File: src/rtl/lsu_pkg.sv
// Shared types for the load/store unit: access-size encoding, FSM states,
// default memory size and the alignment rule used at request accept.
package lsu_pkg;

    localparam int LSU_MEM_BYTES = 32;

    typedef enum logic [1:0] {
        SZ_BYTE = 2'b00,
        SZ_HALF = 2'b01,
        SZ_WORD = 2'b10,
        SZ_INV  = 2'b11
    } size_e;

    typedef enum logic [2:0] {
        IDLE,
        RD,
        MRG,
        WR,
        RSP
    } state_e;

    // Invalid size or a half/word access not aligned to its own width.
    function automatic logic size_err(input size_e size, input logic [1:0] lo);
        case (size)
            SZ_BYTE: return 1'b0;
            SZ_HALF: return lo[0];
            SZ_WORD: return (lo != 2'b00);
            default: return 1'b1;
        endcase
    endfunction

endpackage

File: src/rtl/lsu_align.sv
// Combinational lane logic: extracts/extends load data from a memory word and
// merges sub-word store data into a word (little-endian lanes).
module lsu_align
    import lsu_pkg::*;
(
    input  logic [31:0] rdata,
    input  logic [1:0]  offset,
    input  logic [1:0]  size,
    input  logic        is_unsigned,
    input  logic [31:0] wdata,
    output logic [31:0] load_data,
    output logic [31:0] merged
);

    logic [7:0]  byte_lane;
    logic [15:0] half_lane;

    assign byte_lane = rdata[{offset, 3'b000} +: 8];
    assign half_lane = rdata[{offset[1], 4'b0000} +: 16];

    always_comb begin
        load_data = '0;
        merged    = rdata;
        case (size_e'(size))
            SZ_BYTE: begin
                load_data = is_unsigned ? {24'h0, byte_lane}
                                        : {{24{byte_lane[7]}}, byte_lane};
                merged[{offset, 3'b000} +: 8] = wdata[7:0];
            end
            SZ_HALF: begin
                load_data = is_unsigned ? {16'h0, half_lane}
                                        : {{16{half_lane[15]}}, half_lane};
                merged[{offset[1], 4'b0000} +: 16] = wdata[15:0];
            end
            SZ_WORD: begin
                load_data = rdata;
                merged    = wdata;
            end
            default: begin
                load_data = '0;
                merged    = rdata;
            end
        endcase
    end

endmodule

File: src/rtl/load_store_unit.sv
// Load/store unit: one outstanding request, sub-word stores via read-modify-write.
// Optional out-of-bounds checking is enabled by defining LSU_BOUNDS_CHECK_EN.
module load_store_unit
    import lsu_pkg::*;
#(
    parameter int MEM_BYTES = LSU_MEM_BYTES
) (
    input  logic        clk,
    input  logic        rst_n,
    input  logic        req_valid,
    output logic        req_ready,
    input  logic        req_we,
    input  logic [1:0]  req_size,
    input  logic        req_unsigned,
    input  logic [31:0] req_addr,
    input  logic [31:0] req_wdata,
    output logic        rsp_valid,
    input  logic        rsp_ready,
    output logic [31:0] rsp_rdata,
    output logic        rsp_err,
    output logic        mem_write_en,
    output logic [31:0] mem_addr,
    output logic [31:0] mem_write_data,
    input  logic [31:0] mem_read_data
);

`ifdef LSU_BOUNDS_CHECK_EN
    localparam logic BOUNDS_EN = 1'b1;
`else
    localparam logic BOUNDS_EN = 1'b0;
`endif
    localparam logic [31:0] LAST_WORD = 32'(MEM_BYTES - 4);

    state_e      state;
    state_e      state_nxt;
    logic        accept;
    logic        req_err;
    logic        out_of_bounds;
    logic [31:0] req_word;
    logic [31:0] addr_q;
    logic [31:0] wdata_q;
    logic [1:0]  size_q;
    logic        we_q;
    logic        uns_q;
    logic [31:0] load_data;
    logic [31:0] merged;

    assign req_ready     = (state == IDLE);
    assign accept        = req_valid && req_ready;
    assign req_word      = {req_addr[31:2], 2'b00};
    assign out_of_bounds = BOUNDS_EN && (req_word > LAST_WORD);
    assign req_err       = size_err(size_e'(req_size), req_addr[1:0]) || out_of_bounds;

    // Request capture: data only, no reset needed
    always_ff @(posedge clk) begin
        if (accept) begin
            addr_q  <= req_addr;
            wdata_q <= req_wdata;
            size_q  <= req_size;
            we_q    <= req_we;
            uns_q   <= req_unsigned;
        end
    end

    lsu_align u_align (
        .rdata       (mem_read_data),
        .offset      (addr_q[1:0]),
        .size        (size_q),
        .is_unsigned (uns_q),
        .wdata       (wdata_q),
        .load_data   (load_data),
        .merged      (merged)
    );

    always_ff @(posedge clk or negedge rst_n) begin
        if (!rst_n) state <= IDLE;
        else        state <= state_nxt;
    end

    always_comb begin
        state_nxt = state;
        case (state)
            IDLE: begin
                if (accept) begin
                    if (req_err)                                state_nxt = RSP;
                    else if (req_we && req_size == SZ_WORD)     state_nxt = WR;
                    else                                        state_nxt = RD;
                end
            end
            RD:      state_nxt = MRG;
            MRG:     state_nxt = we_q ? WR : RSP;
            WR:      state_nxt = RSP;
            RSP:     state_nxt = rsp_ready ? IDLE : RSP;
            default: state_nxt = IDLE;
        endcase
    end

    // Memory and response outputs are registered off the next state so they
    // line up with the cycle the FSM spends in RD/WR/RSP.
    always_ff @(posedge clk or negedge rst_n) begin
        if (!rst_n) begin
            rsp_valid      <= 1'b0;
            rsp_rdata      <= '0;
            rsp_err        <= 1'b0;
            mem_write_en   <= 1'b0;
            mem_addr       <= '0;
            mem_write_data <= '0;
        end else begin
            mem_write_en <= (state_nxt == WR);
            if (state_nxt == RD || state_nxt == WR)
                mem_addr <= (state == IDLE) ? req_word : {addr_q[31:2], 2'b00};
            else
                mem_addr <= '0;
            if (state_nxt == WR)
                mem_write_data <= (state == IDLE) ? req_wdata : merged;
            if (state != RSP && state_nxt == RSP) begin
                rsp_valid <= 1'b1;
                rsp_err   <= (state == IDLE);
                rsp_rdata <= (state == MRG && !we_q) ? load_data : '0;
            end else if (state == RSP && rsp_ready) begin
                rsp_valid <= 1'b0;
                rsp_err   <= 1'b0;
                rsp_rdata <= '0;
            end
        end
    end

endmodule

File: config.mk
export PLATFORM = asap7
export DESIGN_NAME = load_store_unit
export DESIGN_NICKNAME = d
export VERILOG_FILES = /design/src/rtl/lsu_pkg.sv /design/src/rtl/lsu_align.sv /design/src/rtl/load_store_unit.sv
export SDC_FILE = /design/constraint.sdc
export NUM_CORES = 1
export LEC_CHECK = 0
export BUFFER_PORTS_ARGS = -buffer_cell BUFx2_ASAP7_75t_R
export CAP_MARGIN = 10
export CORE_ASPECT_RATIO = 1.5
export CORE_MARGIN = 1.2
export CORE_UTILIZATION = 40
export CORNER = TC
export CTS_CLUSTER_DIAMETER = 5
export DETAILED_ROUTE_END_ITERATION = 12
export SLEW_MARGIN = 10
export SYNTH_ARGS = -nofsm -noshare
export SYNTH_HDL_FRONTEND = slang
export SYNTH_SLANG_ARGS = --single-unit
File: constraint.sdc
# times in ps, capacitances in fF
create_clock -name clk -period 270 [get_ports clk]
set_clock_uncertainty 5 [all_clocks]
set_input_delay 27 -clock clk [delete_from_list [all_inputs] [get_ports clk]]
set_output_delay 27 -clock clk [all_outputs]
set_load 1 [all_outputs]
File: asap7_excerpts/config.mk
# From asap7/config.mk (excerpt)
# The design's config.mk overrides what is set with ?=.
export DONT_USE_CELLS          = *x1p*_ASAP7* *xp*_ASAP7*
export DONT_USE_CELLS          += SDF* ICG*
export IO_PLACER_H             ?= M4
export IO_PLACER_V             ?= M5
export MIN_ROUTING_LAYER       ?= M2
export MIN_CLK_ROUTING_LAYER   ?= M4
export MAX_ROUTING_LAYER       ?= M7
File: asap7_excerpts/tech.lef
# From asap7/lef/asap7_tech_1x_201209.lef (excerpt)
LAYER M1
  TYPE ROUTING ;
  DIRECTION VERTICAL ;
  PITCH 0.036 ;
  WIDTH 0.018 ;
END M1
LAYER M2
  TYPE ROUTING ;
  DIRECTION HORIZONTAL ;
  WIDTH 0.018 ;
  PITCH 0.045 0.036 ;
END M2
LAYER M3
  TYPE ROUTING ;
  DIRECTION VERTICAL ;
  PITCH 0.036 ;
  WIDTH 0.018 ;
END M3
LAYER M4
  TYPE ROUTING ;
  DIRECTION HORIZONTAL ;
  PITCH 0.048 ;
  WIDTH 0.024 ;
END M4
LAYER M5
  TYPE ROUTING ;
  DIRECTION VERTICAL ;
  PITCH 0.048 ;
  WIDTH 0.024 ;
END M5
LAYER M6
  TYPE ROUTING ;
  DIRECTION HORIZONTAL ;
  PITCH 0.064 ;
  WIDTH 0.032 ;
END M6
LAYER M7
  TYPE ROUTING ;
  DIRECTION VERTICAL ;
  PITCH 0.064 ;
  WIDTH 0.032 ;
  TYPE ROUTING ;
  DIRECTION VERTICAL ;
END M7
# From asap7/lef/asap7sc7p5t_28_R_1x_220121a.lef (excerpt)
SITE asap7sc7p5t
  CLASS CORE ;
  SIZE 0.054 BY 0.270 ;
END asap7sc7p5t
File: asap7_excerpts/setRC.tcl
# From asap7/setRC.tcl (excerpt)
# kohm/um and fF/um, for estimates until the routed wires are extracted.
set_layer_rc -layer M2 -resistance 4.62311E-02 -capacitance 1.84542E-01
set_layer_rc -layer M3 -resistance 3.63251E-02 -capacitance 1.53955E-01
set_layer_rc -layer M4 -resistance 2.03083E-02 -capacitance 1.89434E-01
set_layer_rc -layer M5 -resistance 1.93005E-02 -capacitance 1.71593E-01
set_layer_rc -layer M6 -resistance 1.18619E-02 -capacitance 1.76146E-01
set_layer_rc -layer M7 -resistance 1.25311E-02 -capacitance 1.47030E-01
set_wire_rc -signal -resistance 3.23151E-02 -capacitance 1.73323E-01
set_wire_rc -clock -resistance 5.13971E-02 -capacitance 1.44549E-01
File: asap7_excerpts/cells.lib
/* An excerpt, not the whole library; the values are those that the flow read. Cells: for some kinds
   of gate, the type with the most instances after synthesis of the first run. It also covers part
   of the worst setup path after layout of the first run. Delay tables are given for some arcs of
   that path. All files have the units and conditions of the first. Other cells, attributes and
   tables are omitted. */
/* asap7/lib/NLDM/asap7sc7p5t_AO_RVT_TT_nldm_211120.lib.gz */
library (asap7sc7p5t_AO_RVT_TT_nldm_211120) {
  delay_model : table_lookup;
  capacitive_load_unit (1,ff);
  leakage_power_unit : "1pW";
  time_unit : "1ps";
  voltage_unit : "1V";
  nom_temperature : 25;
  nom_voltage : 0.7;
  operating_conditions (PVT_0P7V_25C) {
    process : 1;
    temperature : 25;
    voltage : 0.7;
  }
  cell (AO21x1_ASAP7_75t_R) {
    area : 0.08748;
    leakage_power () {
      value : 121.333;
    }
    pin (Y) {
      direction : output;
      function : "(A1 * A2) + (B)";
    }
    pin (A1) {
      direction : input;
      capacitance : 0.556025;
      rise_capacitance : 0.556025;
      fall_capacitance : 0.547479;
    }
    pin (A2) {
      direction : input;
      capacitance : 0.57002;
      rise_capacitance : 0.57002;
      fall_capacitance : 0.56961;
    }
    pin (B) {
      direction : input;
      capacitance : 0.570737;
      rise_capacitance : 0.56451;
      fall_capacitance : 0.570737;
    }
  }
}
/* asap7/lib/NLDM/asap7sc7p5t_INVBUF_RVT_TT_nldm_220122.lib.gz */
library (asap7sc7p5t_INVBUF_RVT_TT_nldm_211120) {
  lu_table_template (delay_template_7x7_x1) {
    variable_1 : input_net_transition;
    variable_2 : total_output_net_capacitance;
  }
  cell (BUFx12f_ASAP7_75t_R) {
    area : 0.26244;
    pin (Y) {
      direction : output;
      function : "A";
      timing () {
        related_pin : "A";
        timing_sense : positive_unate;
        timing_type : combinational;
        cell_rise (delay_template_7x7_x1) {
          index_1 ("5, 10, 20, 40, 80, 160, 320");
          index_2 ("5.76, 11.52, 23.04, 46.08, 92.16, 184.32, 368.64");
          values ( \
            "15.1862, 17.7752, 22.2719, 30.6077, 46.8387, 79.0733, 143.455", \
            "16.961, 19.547, 24.0485, 32.4115, 48.6556, 80.9249, 145.258", \
            "20.194, 22.7676, 27.2723, 35.6106, 51.8465, 84.1, 148.491", \
            "25.062, 27.7024, 32.2982, 40.6709, 56.8764, 89.1262, 153.534", \
            "31.7529, 34.5034, 39.1339, 47.5545, 63.868, 96.2138, 160.479", \
            "40.5799, 43.5814, 48.4611, 56.9025, 73.1442, 105.411, 169.9", \
            "51.7309, 55.1891, 60.4784, 69.1332, 85.4139, 117.54, 181.874" \
          );
        }
      }
    }
    pin (A) {
      direction : input;
      capacitance : 2.34288;
      rise_capacitance : 2.34288;
      fall_capacitance : 2.34141;
    }
  }
  cell (INVx1_ASAP7_75t_R) {
    area : 0.04374;
    leakage_power () {
      value : 51.1588;
    }
    pin (Y) {
      direction : output;
      function : "!A";
    }
    pin (A) {
      direction : input;
      capacitance : 0.619928;
      rise_capacitance : 0.619928;
      fall_capacitance : 0.619647;
    }
  }
}
/* asap7/lib/NLDM/asap7sc7p5t_OA_RVT_TT_nldm_211120.lib.gz */
library (asap7sc7p5t_OA_RVT_TT_nldm_211120) {
  cell (OA211x2_ASAP7_75t_R) {
    area : 0.11664;
    leakage_power () {
      value : 158.446;
    }
    pin (Y) {
      direction : output;
      function : "(A1 * B * C) + (A2 * B * C)";
    }
    pin (A1) {
      direction : input;
      capacitance : 0.488092;
      rise_capacitance : 0.483123;
      fall_capacitance : 0.488092;
    }
    pin (A2) {
      direction : input;
      capacitance : 0.516908;
      rise_capacitance : 0.516651;
      fall_capacitance : 0.516908;
    }
    pin (B) {
      direction : input;
      capacitance : 0.393812;
      rise_capacitance : 0.393812;
      fall_capacitance : 0.387549;
    }
    pin (C) {
      direction : input;
      capacitance : 0.404454;
      rise_capacitance : 0.404454;
      fall_capacitance : 0.395856;
    }
  }
}
/* asap7/lib/NLDM/asap7sc7p5t_SEQ_RVT_TT_nldm_220123.lib */
library (asap7sc7p5t_SEQ_RVT_TT_nldm_220123) {
  cell (DFFASRHQNx1_ASAP7_75t_R) {
    area : 0.37908;
    leakage_power () {
      value : 288.555;
    }
    pin (QN) {
      direction : output;
      function : "IQN";
    }
    pin (CLK) {
      direction : input;
      capacitance : 0.462899;
      rise_capacitance : 0.462899;
      fall_capacitance : 0.461096;
    }
    pin (D) {
      direction : input;
      capacitance : 0.561679;
      rise_capacitance : 0.561679;
      fall_capacitance : 0.558755;
    }
    pin (RESETN) {
      direction : input;
      capacitance : 0.73979;
      rise_capacitance : 0.73979;
      fall_capacitance : 0.737324;
    }
    pin (SETN) {
      direction : input;
      capacitance : 1.07945;
      rise_capacitance : 1.07724;
      fall_capacitance : 1.07945;
    }
    ff (IQN,IQNN) {
      clear : "!SETN";
      clocked_on : "CLK";
      next_state : "!D";
      preset : "!RESETN";
    }
  }
}
/* asap7/lib/NLDM/asap7sc7p5t_SIMPLE_RVT_TT_nldm_211120.lib.gz */
library (asap7sc7p5t_SIMPLE_RVT_TT_nldm_211120) {
  lu_table_template (delay_template_7x7_x1) {
    variable_1 : input_net_transition;
    variable_2 : total_output_net_capacitance;
  }
  cell (NAND2x1_ASAP7_75t_R) {
    area : 0.08748;
    leakage_power () {
      value : 91.2355;
    }
    pin (Y) {
      direction : output;
      function : "(!A) + (!B)";
    }
    pin (A) {
      direction : input;
      capacitance : 0.990183;
      rise_capacitance : 0.990183;
      fall_capacitance : 0.953971;
    }
    pin (B) {
      direction : input;
      capacitance : 0.990331;
      rise_capacitance : 0.988843;
      fall_capacitance : 0.990331;
    }
  }
  cell (NAND2x2_ASAP7_75t_R) {
    area : 0.1458;
    pin (Y) {
      direction : output;
      function : "(!A) + (!B)";
      timing () {
        related_pin : "B";
        timing_sense : negative_unate;
        timing_type : combinational;
        cell_rise (delay_template_7x7_x1) {
          index_1 ("5, 10, 20, 40, 80, 160, 320");
          index_2 ("1.44, 2.88, 5.76, 11.52, 23.04, 46.08, 92.16");
          values ( \
            "8.55846, 11.6375, 17.5814, 29.141, 52.0179, 97.6616, 188.907", \
            "10.295, 13.3457, 19.2224, 30.8196, 53.7091, 99.3381, 190.594", \
            "13.4508, 16.9193, 22.8014, 34.3481, 57.3793, 103.087, 194.19", \
            "17.9853, 22.6464, 30.0821, 42.0118, 64.8345, 110.384, 201.503", \
            "24.4276, 30.8978, 40.9095, 56.0028, 79.8764, 125.16, 216.191", \
            "33.6499, 42.5444, 56.2274, 77.4247, 108.551, 155.981, 247.081", \
            "47.8284, 59.1631, 78.1231, 107.036, 149.713, 212.42, 307.624" \
          );
        }
      }
    }
    pin (A) {
      direction : input;
      capacitance : 1.92205;
      rise_capacitance : 1.92205;
      fall_capacitance : 1.84754;
    }
    pin (B) {
      direction : input;
      capacitance : 2.03952;
      rise_capacitance : 2.03814;
      fall_capacitance : 2.03952;
    }
  }
}
# == Word level (Yosys, flattened, before mapping) ==
# Index checks and enable logic that the tools add are counted.
# totals
reg_bits,170
input_bits,104
output_inout_bits,100
word_cells,66
# op_classes
addsub,2
n_eq_ne,12
shift,6
mux,22
reduce_logical,12
# op_table
op,n
32-bit two-way mux,8
32-bit case mux with 3 select lines,2
32-bit bitwise mux,2
"16-bit by 7-bit variable shift with 32-bit output, first input constant",1
"8-bit by 7-bit variable shift with 32-bit output, first input constant",1
16-bit by 7-bit variable part select with 32-bit output,1
32-bit by 6-bit variable part select with 16-bit output,1
32-bit by 6-bit variable part select with 8-bit output,1
8-bit by 7-bit variable part select with 32-bit output,1
3-bit case mux with 5 select lines,1
5-bit negation with 7-bit output,2
3-bit two-way mux,4
"3-bit by 2-bit == test with 1-bit output, second input constant",3
"3-bit by 1-bit == test with 1-bit output, second input constant",2
"3-bit == test, second input constant",2
1-bit logical AND,5
"2-bit by 1-bit == test with 1-bit output, second input constant",2
"2-bit == test, second input constant",2
2-bit logical NOT,2
2-bit nonzero test,2
3-bit logical NOT,1
1-bit two-way mux,3
"3-bit != test, second input constant",1
1-bit case mux with 3 select lines,1
3 further kinds,3

# == Depth between registers and ports, before layout ==
# Gate-level depths: netlist of the first run.
# logic_depth
depth_word,9
ltp_mapped,8
depth_no_buf,6

# == Hierarchy ==
# Synthesis of the first run repeated with hierarchy kept, for this count alone.
# unflattened
hier_cells,933
area_unflattened_um2,125.082
# modules_own_cells
module,instances,cells_each,area_per_inst_um2,seq_area_each_um2
load_store_unit,1,751,104.801,57.737
lsu_align,1,182,20.281,0.000

# == Least setup slack after synthesis of the first run ==
# OpenSTA, ideal clock, no wires.
# synth_timing
path_type,register to register
start,register state[1]
end,register rsp_rdata[27]
arrival_ps,256.5
required_time_ps,243.3
path_slack_ps,-13.2
stages_incl_launch_ff,8
period_less_slack_ps,283.2
cell_sequence,DFFASRHQNx1 -> NAND3x2 -> INVx3 -> AND2x4 -> AND3x4 -> NOR3x2 -> BUFx2 -> AO32x1
# synth_between
elab_chain_len,7
# synth_lines
item,line_no,rtl
"start, declared",load_store_unit.sv:34,state_e state;
"start signal, assigned",load_store_unit.sv:77,else state <= state_nxt;
3-bit logical NOT,"load_store_unit.sv:48, load_store_unit.sv:82",
1-bit logical AND,load_store_unit.sv:49,assign accept = req_valid && req_ready;
3-bit two-way mux,load_store_unit.sv:84,if (accept) begin
3-bit case mux with 5 select lines,load_store_unit.sv:82,case (state)
3-bit == test,load_store_unit.sv:116,if (state != RSP && state_nxt == RSP) begin
1-bit logical AND,load_store_unit.sv:116,
32-bit two-way mux or 2-bit nonzero test (tied branches),n/a,
"end signal, assigned",load_store_unit.sv:119,rsp_rdata <= (state == MRG && !we_q) ? load_data : '0;
"end, declared",load_store_unit.sv:19,"output logic [31:0] rsp_rdata,"
# Several ways; a longest one is shown, not always the timed one.
# A chain may end at the register's enable or synchronous reset.

# == Worst setup path in the final report of the first run ==
# layout_timing
start,register state[0]
end,register mem_write_data[3]
# layout_between
elab_chain_len,5
# layout_lines
item,line_no,rtl
3-bit logical NOT,"load_store_unit.sv:48, load_store_unit.sv:82, load_store_unit.sv:115",
1-bit logical AND,load_store_unit.sv:49,
3-bit two-way mux,load_store_unit.sv:84,
3-bit case mux with 5 select lines,load_store_unit.sv:82,
3-bit by 2-bit == test with 1-bit output,load_store_unit.sv:114,if (state_nxt == WR)
"end signal, assigned",load_store_unit.sv:115,mem_write_data <= (state == IDLE) ? req_wdata : merged;
"end, declared",load_store_unit.sv:23,"output logic [31:0] mem_write_data,"
# Several ways; a longest one is shown, not always the timed one.

# == Cells and area after synthesis of the first run, for the excerpt's cell types ==
# synth_cells_by_type
cell,n,total_area_um2
INVx1,134,5.861
AO21x1,105,9.185
DFFASRHQNx1,100,37.908
OA211x2,62,7.232
NAND2x1,60,5.249
BUFx12f,4,1.050
NAND2x2,2,0.292
other types (34),438,59.822
all cells,905,126.598

# == Cell delays on the worst setup path of the routed design of the first run ==
# Extracted parasitics: loads include the wires, and delays are computed at the effective capacitance, not at the whole load.
# layout_path_start
path_type,register to register
launch_clk_at_ps,79.6
# layout_path_arcs
cell,pins,edges,wire_delay_in_ps,input_slew_ps,fanout,output_load_fF,cell_delay_ps,out_arrival_ps
DFFASRHQNx1,CLK->QN,rise->rise,0.0,13.3,2,3.41,70.3,149.9
BUFx3,A->Y,rise->rise,0.2,44.6,2,2.27,27.8,177.8
INVx2,A->Y,rise->fall,0.3,12.3,3,2.07,8.9,187.0
OR4x1,C->Y,fall->fall,0.2,10.2,3,3.80,51.0,238.2
NAND2x2,B->Y,fall->rise,0.6,36.4,4,4.14,24.6,263.5
BUFx6f,A->Y,rise->rise,0.3,28.7,2,4.90,23.4,287.2
BUFx12f,A->Y,rise->rise,0.5,12.5,3,6.15,17.8,305.6
BUFx12f,A->Y,rise->rise,0.3,9.8,5,7.39,17.4,323.3
OAI21x1,B->Y,rise->fall,0.7,11.0,1,1.07,11.1,335.1
OAI22x1,B1->Y,fall->rise,0.1,13.8,1,0.69,14.4,349.6
# layout_path_end
arrival_ps,349.6
required_time_ps,320.8
path_slack_ps,-28.8

==> results of run 1 <==
## power groups by stage
stage / logic (mW) / registers (mW) / clock network, mW
floorplan: 1.94 / 1.44 / 0
global placement: 2.53 / 1.47 / 0
detailed placement: 2.54 / 1.48 / 0
CTS: 2.78 / 1.46 / 0.877
global route: 3.26 / 1.51 / 0.896
finish: 3.14 / 1.49 / 0.869
## sequential cells by signal, summed over array words and instances, names as in the netlist
signal,cells
uns_q,1
mem_write_data,32
rsp_rdata,32
addr_q,32
mem_write_en,1
size_q,2
mem_addr,30
wdata_q,32
rsp_valid,1
rsp_err,1
we_q,1
state,3
## per-layer routing
metal	up-vias	global-route usage, %
M7	-	0
M6	0	0
M5	0	2.63
M4	103	3.20
M3	623	23.8
M2	6229	22.0
M1	4240	-
## path summary, 6_finish.rpt
path / end / slack [ps] / cells past startpoint
setup reg to reg: mem_write_data[3]$_DFFE_PN0P_ / -29 / 9
min in group asynchronous: mem_addr[7]$_DFF_PN0_ / 11 / 5
max in group asynchronous: rsp_rdata[9]$_DFFE_PN0P_ / 152 / 6
hold reg to reg: rsp_rdata[26]$_DFFE_PN0P_ / 51 / 1
setup / recovery: mem_write_data[3]$_DFFE_PN0P_ / -29 / 9
hold / removal: mem_write_data[7]$_DFFE_PN0P_ / 3 / 4
## repair_timing
item / 4_1_cts / 5_1_grt
setup buffers: 20 / 12
endpoints found under the hold margin: 263 / 0
gates cloned: 7 / 15
resized for setup: 48 / 95
hold buffers: 225 / 0
endpoints found under the setup margin: 96 / 150
pin swaps: 28 / 37
## cells by family (layout without fill, tap and decap cells)
kind of cell | after synthesis | count (layout) | synth area share (%)
AOI/OAI and AO/OA | 327 | 327 | 29.4
and+or+nand+nor | 200 | 200 | 15.1
buffers and inverters | 208 | 728 | 9.80
DFF | 168 | 168 | 45.6
other | 2 | 102 | 0.0691
## layout make-up
cell class	instances	area (µm²)
well taps	160	4.67
clock inverters	8	0.671
multi-input cells	527	59.3
tie cells	102	4.46
clock buffers	23	6.74
fillers	1630	123
inverters	139	6.23
repair buffers	558	50.2
flip-flops and latches	168	57.7
## critical path: stages (launching register included)
cell and delay [ps]:
DFFASRHQNx1 70, BUFx3 28, INVx2 9, OR4x1 51
NAND2x2 25, BUFx6f 23, BUFx12f 18, BUFx12f 17
OAI21x1 11, OAI22x1 14
## through the flow
| step | worst slack [ps] | area (µm²) | setup TNS (ps) | hold slack [ps] |
|---|---|---|---|---|
| after CTS | -32.8 | 181 | -3134 | 0.00103 |
| after floorplan | -6.15 | 131 | -111 | 0.837 |
| after global routing | -36.8 | 190 | -3887 | 0.737 |
| after global placement | -30.8 | 153 | -1272 | 24.0 |
| final | -28.8 | 190 | -3012 | 3.04 |
| after detailed placement | -33.4 | 153 | -1294 | 24.0 |
## synth_stat cells (all sizes together)
cell	number
AOI21	3
DFFHQN	68
AND2	4
OR2	4
OR3	16
AO31	2
OAI21	33
AND4	4
AO21	107
OA222	4
TIELO	1
BUF	69
OR4	2
AND3	36
INV	139
AO221	26
OA22	4
NAND3	12
TIEHI	1
OAI22	25
NOR3	2
NOR2	58
NAND2	62
OA21	23
AO22	25
OA211	62
AO32	13
DFFASRHQN	100
==> flow_metrics.py, run 1 <==
metrics = {
    "timing": {
        "fmax_ghz": 3.35,
        "final-max-slew-violation-count": 0,
        "post-route-period-util_pct": 111,
        "worst_pin_slew_ps": 120,
        "hold_viol": 0,
        "slew_headroom_pct": 62.4,
        "setup_violations": 148,
        "timing.final.ws_setup_ps": -28.8,
        "rsz0062_at_grt": "true",
        "min_period_ps": 299,
    },
    "worst_setup_path": {
        "critPathCaptureType": "register",
        "worstReg2RegStart": "state[0]$_DFF_PN0_",
        "cp-startpoint": "state[0]$_DFF_PN0_",
        "startpoint_type": "register",
        "critical_path_arrival_ps": 350,
        "crit_type": "register to register",
        "cp_max_fo": 5,
        "worst-endpoint-required_ps": 321,
    },
    "die": {
        "dieWidth_um": 16.9,
        "start_util_pct": 40.5,
        "row_count": 80,
        "core_um2": 313,
        "io_pins": 204,
        "dieArea_um2": 409,
        "die_y_um": 24.2,
    },
    "layout": {
        "drive_above_1_share_pct": 50.4,
        "fin_util_pct": 60.8,
        "diodes": 0,
        "final_cell_mix": "426 x BUFx2, 132 x INVx1, 105 x AO21x1",
        "nNetsFinal": 1617,
        "layout_commonest_cell": "BUFx2",
        "area_growth_pct": 50.1,
        "fin_cells": 1685,
    },
    "detailed_routing": {
        "highest_layer": "M5",
        "drt-initial-drc-count": 222,
        "via_per_inst": 6.64,
        "vias": 11200,
        "drc": 0,
        "wl_mm": 3.88,
        "route.m3.wl_mm": 2.14,
        "dr.pass1.iters": 4,
        "route.m4.wl_um": 337,
        "antenna_left": 0,
        "wl_per_cell_um": 2.31,
        "wl_m2_mm": 1.30,
    },
    "status": {
        "status": "complete, but fails checks",
        "violations": "negative setup slack",
    },
    "synth": {
        "ys_warn_count": 1,
        "yosysSeqAreaShare_pct": 45.6,
        "ys_ff_latch": 168,
        "syn-instance-count": 905,
        "synthDistinctLibCells": 41,
        "syn_area_um2": 127,
        "avgSynthCellArea_um2": 0.140,
        "yosysTopAreaCell": "DFFASRHQNx1",
        "yosysTopAreaCellShare_pct": 29.9,
        "synth_area_leaders": "DFFASRHQNx1 30%, DFFHQNx1 16%, AO21x1 7.3%",
    },
    "power": {
        "p_sw_mw": 2.07,
        "p_clk_share_pct": 15.8,
        "seqPwrFrac_pct": 27.1,
        "combinationalPowerShare_pct": 57.1,
        "power_per_cell_area_nw_per_um2": 28900,
        "ir_drop_uv": 10700,
        "switching_share_pct": 37.6,
        "p_int_mw": 3.43,
        "p_leak_nw": 162,
        "power.total_mw": 5.50,
    },
    "worst_hold_path": {
        "min-delay-start": "mem_read_data[7]",
        "hold_class": "input pin to register",
    },
    "place": {
        "place_inst": 1375,
        "portBuffers": 201,
        "gp_congestion": 0.560,
        "hpwlAfterDp_mm": 2.60,
    },
    "cts": {
        "tritoncts": "built",
        "clk_latency_ps": 81,
        "h-tree-depth": 4,
        "cts-buffers-inserted": 17,
        "clock_path_buffers": 2,
        "cts_root_buffer": "BUFx8",
        "cts_num_sinks": 168,
        "clkTransAtPathRegs_ps": 14,
    },
    "global_routing": {
        "gr-total-overflow": 0,
        "first_global_vias": 10200,
        "grt_max_degree": 103,
        "grt_usage_pct": 10.7,
        "grt_pass1_wl_mm": 5.49,
    },
    "job": {
        "maxCapViolations": 0,
    },
}
Note: power is estimated with default switching activity, not from simulation.
==> run 2, diff against run 1 <==
--- a/config.mk
+++ b/config.mk
@@ -13,7 +13,10 @@
 export CORNER = TC
 export CTS_CLUSTER_DIAMETER = 5
 export DETAILED_ROUTE_END_ITERATION = 12
+export PLACE_DENSITY = 0.65
 export SLEW_MARGIN = 10
 export SYNTH_ARGS = -nofsm -noshare
 export SYNTH_HDL_FRONTEND = slang
+export SYNTH_HIERARCHICAL = 1
+export SYNTH_MINIMUM_KEEP_SIZE = 0
 export SYNTH_SLANG_ARGS = --single-unit
==> flow_metrics.py, run 2 <==
metrics = {
    "detailed_routing": {
        "route.m3.wl_mm": 2.12,
        "antenna_left": 0,
        "wl_mm": 3.92,
        "wl_m2_mm": 1.23,
        "via_per_inst": 7.02,
        "route.m4.wl_um": 412,
        "highest_layer": "M7",
        "drc": 0,
        "wl_per_cell_um": 2.42,
        "vias": 11400,
        "dr.pass1.iters": 4,
        "drt-initial-drc-count": 350,
    },
    "cts": {
        "tritoncts": "built",
        "cts_num_sinks": 168,
        "clock_path_buffers": 2,
        "clkTransAtPathRegs_ps": 13,
        "cts_root_buffer": "BUFx8",
        "cts-buffers-inserted": 17,
        "h-tree-depth": 4,
        "clk_latency_ps": 80,
    },
    "die": {
        "io_pins": 204,
        "row_count": 79,
        "dieWidth_um": 16.8,
        "die_y_um": 24.1,
        "start_util_pct": 40.8,
        "dieArea_um2": 405,
        "core_um2": 306,
    },
    "global_routing": {
        "grt_usage_pct": 11.5,
        "grt_pass1_wl_mm": 5.80,
        "gr-total-overflow": 0,
        "grt_max_degree": 60,
        "first_global_vias": 10400,
    },
    "worst_setup_path": {
        "worst-endpoint-required_ps": 324,
        "max_stage_delay_ps": 66,
        "reg2regPathDepth": 8,
        "critPathCaptureType": "register",
        "crit_type": "register to register",
        "worstReg2RegStart": "state[2]$_DFF_PN0_",
        "r2r-end": "mem_write_data[4]$_DFFE_PN0P_",
        "cp-startpoint": "state[2]$_DFF_PN0_",
        "critical_path_arrival_ps": 337,
        "slowest_stage": "DFFASRHQNx1",
        "cp_max_fo": 27,
        "cp_top_family": "buffers and inverters",
        "path_depth": 8,
        "timing.reg2reg.setup_slack_ps": -13,
        "startpoint_type": "register",
        "path_buf_inv": 3,
        "crit_top_cell": "NAND2x2",
        "crit_path_end": "mem_write_data[4]$_DFFE_PN0P_",
        "path_cells": "AND2x4, NAND2x2, INVx4, BUFx6f, NAND2x2, BUFx12f, OA211x2, AO21x1",
    },
    "worst_hold_path": {
        "hold_class": "input pin to register",
    },
    "synth": {
        "yosysTopAreaCellShare_pct": 30.3,
        "synth_area_leaders": "DFFASRHQNx1 30%, DFFHQNx1 16%, AO21x1 11%",
        "avgSynthCellArea_um2": 0.134,
        "synth_flop_cell": "DFFASRHQNx1",
        "yosysMostFrequentCell": "INVx1",
        "synth_comb_area_leader": "compound AO/OA/AOI/OAI gates",
        "yosysTopAreaCell": "DFFASRHQNx1",
        "synth_common_cells": "175 x INVx1, 158 x AO21x1, 100 x DFFASRHQNx1, 86 x AND3x1, 68 x DFFHQNx1",
        "synthSimpleGateAreaFrac_pct": 12.8,
        "synthAdderAreaFrac_pct": 0,
        "syn-instance-count": 933,
        "syn_area_um2": 125,
        "synth_xor_xnor_area_share_pct": 0,
        "ys_ff_latch": 168,
        "async_flop_share_pct": 59.5,
        "synth-compound-area-share_pct": 29.5,
        "synthDistinctLibCells": 40,
        "ys_warn_count": 33,
        "yosysSeqAreaShare_pct": 46.2,
    },
    "layout": {
        "nNetsFinal": 1551,
        "drive_above_1_share_pct": 48.0,
        "final_cell_mix": "404 x BUFx2, 171 x INVx1, 158 x AO21x1",
        "fin_util_pct": 56.5,
        "diodes": 0,
        "fin_cells": 1618,
        "area_growth_pct": 38.5,
        "fin_area_um2": 173,
        "layout_commonest_cell": "BUFx2",
    },
    "timing": {
        "final-max-slew-violation-count": 0,
        "hold_viol": 0,
        "rsz0062_at_grt": "true",
        "timing.final.ws_setup_ps": -13.1,
        "fmax_ghz": 3.53,
        "setup_violations": 77,
        "min_period_ps": 283,
        "worst_pin_slew_ps": 157,
        "post-route-period-util_pct": 105,
        "slew_headroom_pct": 51.0,
        "setup_tns_ps": -680,
    },
    "power": {
        "power_per_cell_area_nw_per_um2": 27100,
        "ir_drop_uv": 7470,
        "p_leak_nw": 140,
    },
    "place": {
        "portBuffers": 201,
        "hpwlAfterDp_mm": 2.71,
        "place_inst": 1369,
        "gp_congestion": 0.597,
        "dpl_cell_area_um2": 149,
    },
    "status": {
        "violations": "negative setup slack",
        "status": "complete, but fails checks",
    },
    "job": {
        "maxCapViolations": 0,
    },
}
[run 2: cell families after synthesis]
logic type             after synthesis
buffers and inverters              257
and+or+nand+nor                    176
other                                2
AOI/OAI and AO/OA                  330
DFF                                168
[run 2: how the worst min path moves through the flow]
stage                      from                              to  slack [ps]  cells after the start
detailed placement        rst_n          mem_addr[17]$_DFF_PN0_          42                      1
floorplan                 rst_n          mem_addr[10]$_DFF_PN0_         0.8                      0
global route        req_addr[6]           mem_addr[6]$_DFF_PN0_           1                      4
CTS                 req_addr[6]           mem_addr[6]$_DFF_PN0_         0.5                      4
finish              req_addr[6]           mem_addr[6]$_DFF_PN0_           4                      4
global placement          rst_n  mem_write_data[16]$_DFFE_PN0P_          45                      1
[run 2: area by class of cell]
class	instances	area [µm²]
repair buffers	475	38.5
inverters	177	7.86
well taps	158	4.61
flip-flops and latches	168	57.7
clock inverters	9	0.773
multi-input cells	506	53.1
fillers	1620	133
tie cells	102	4.46
clock buffers	23	6.09
[run 2: what timing repair did]
action	4_1_cts	5_1_grt
hold buffers	202	0
pin swaps	34	11
endpoints found under the hold margin	164	0
resized for setup	28	8
setup buffers	7	2
endpoints found under the setup margin	45	113
gates cloned	6	0
[run 2: per-layer routing]
layer,vias to the layer above,global-route usage (%)
M1,4189,-
M2,6136,22.5
M7,-,0.0965
M5,2,3.80
M4,131,3.39
M3,892,26.0
M6,2,0
[run 2: per-stage QoR]
step | hold slack [ps] | worst slack (ps) | power [mW]
6_report | 3.75 | -13.1 | 4.70
5_1_grt | 1.18 | -19.6 | 4.84
4_1_cts | 0.536 | -9.87 | 4.67
3_5_place_dp | 41.6 | -6.57 | 3.64
3_3_place_gp | 44.9 | -3.91 | 3.62
2_1_floorplan | 0.837 | 0.167 | 3.14
[run 2: where the power goes]
group          switching [mW]  internal [mW]
Clock                   0.326          0.485
Sequential             0.0932           1.16
Combinational            1.27           1.36
[run 2: worst min-delay path: stages]
cell and delay (ps):
BUFx2 15, BUFx2 17, BUFx2 18, AO32x1 23
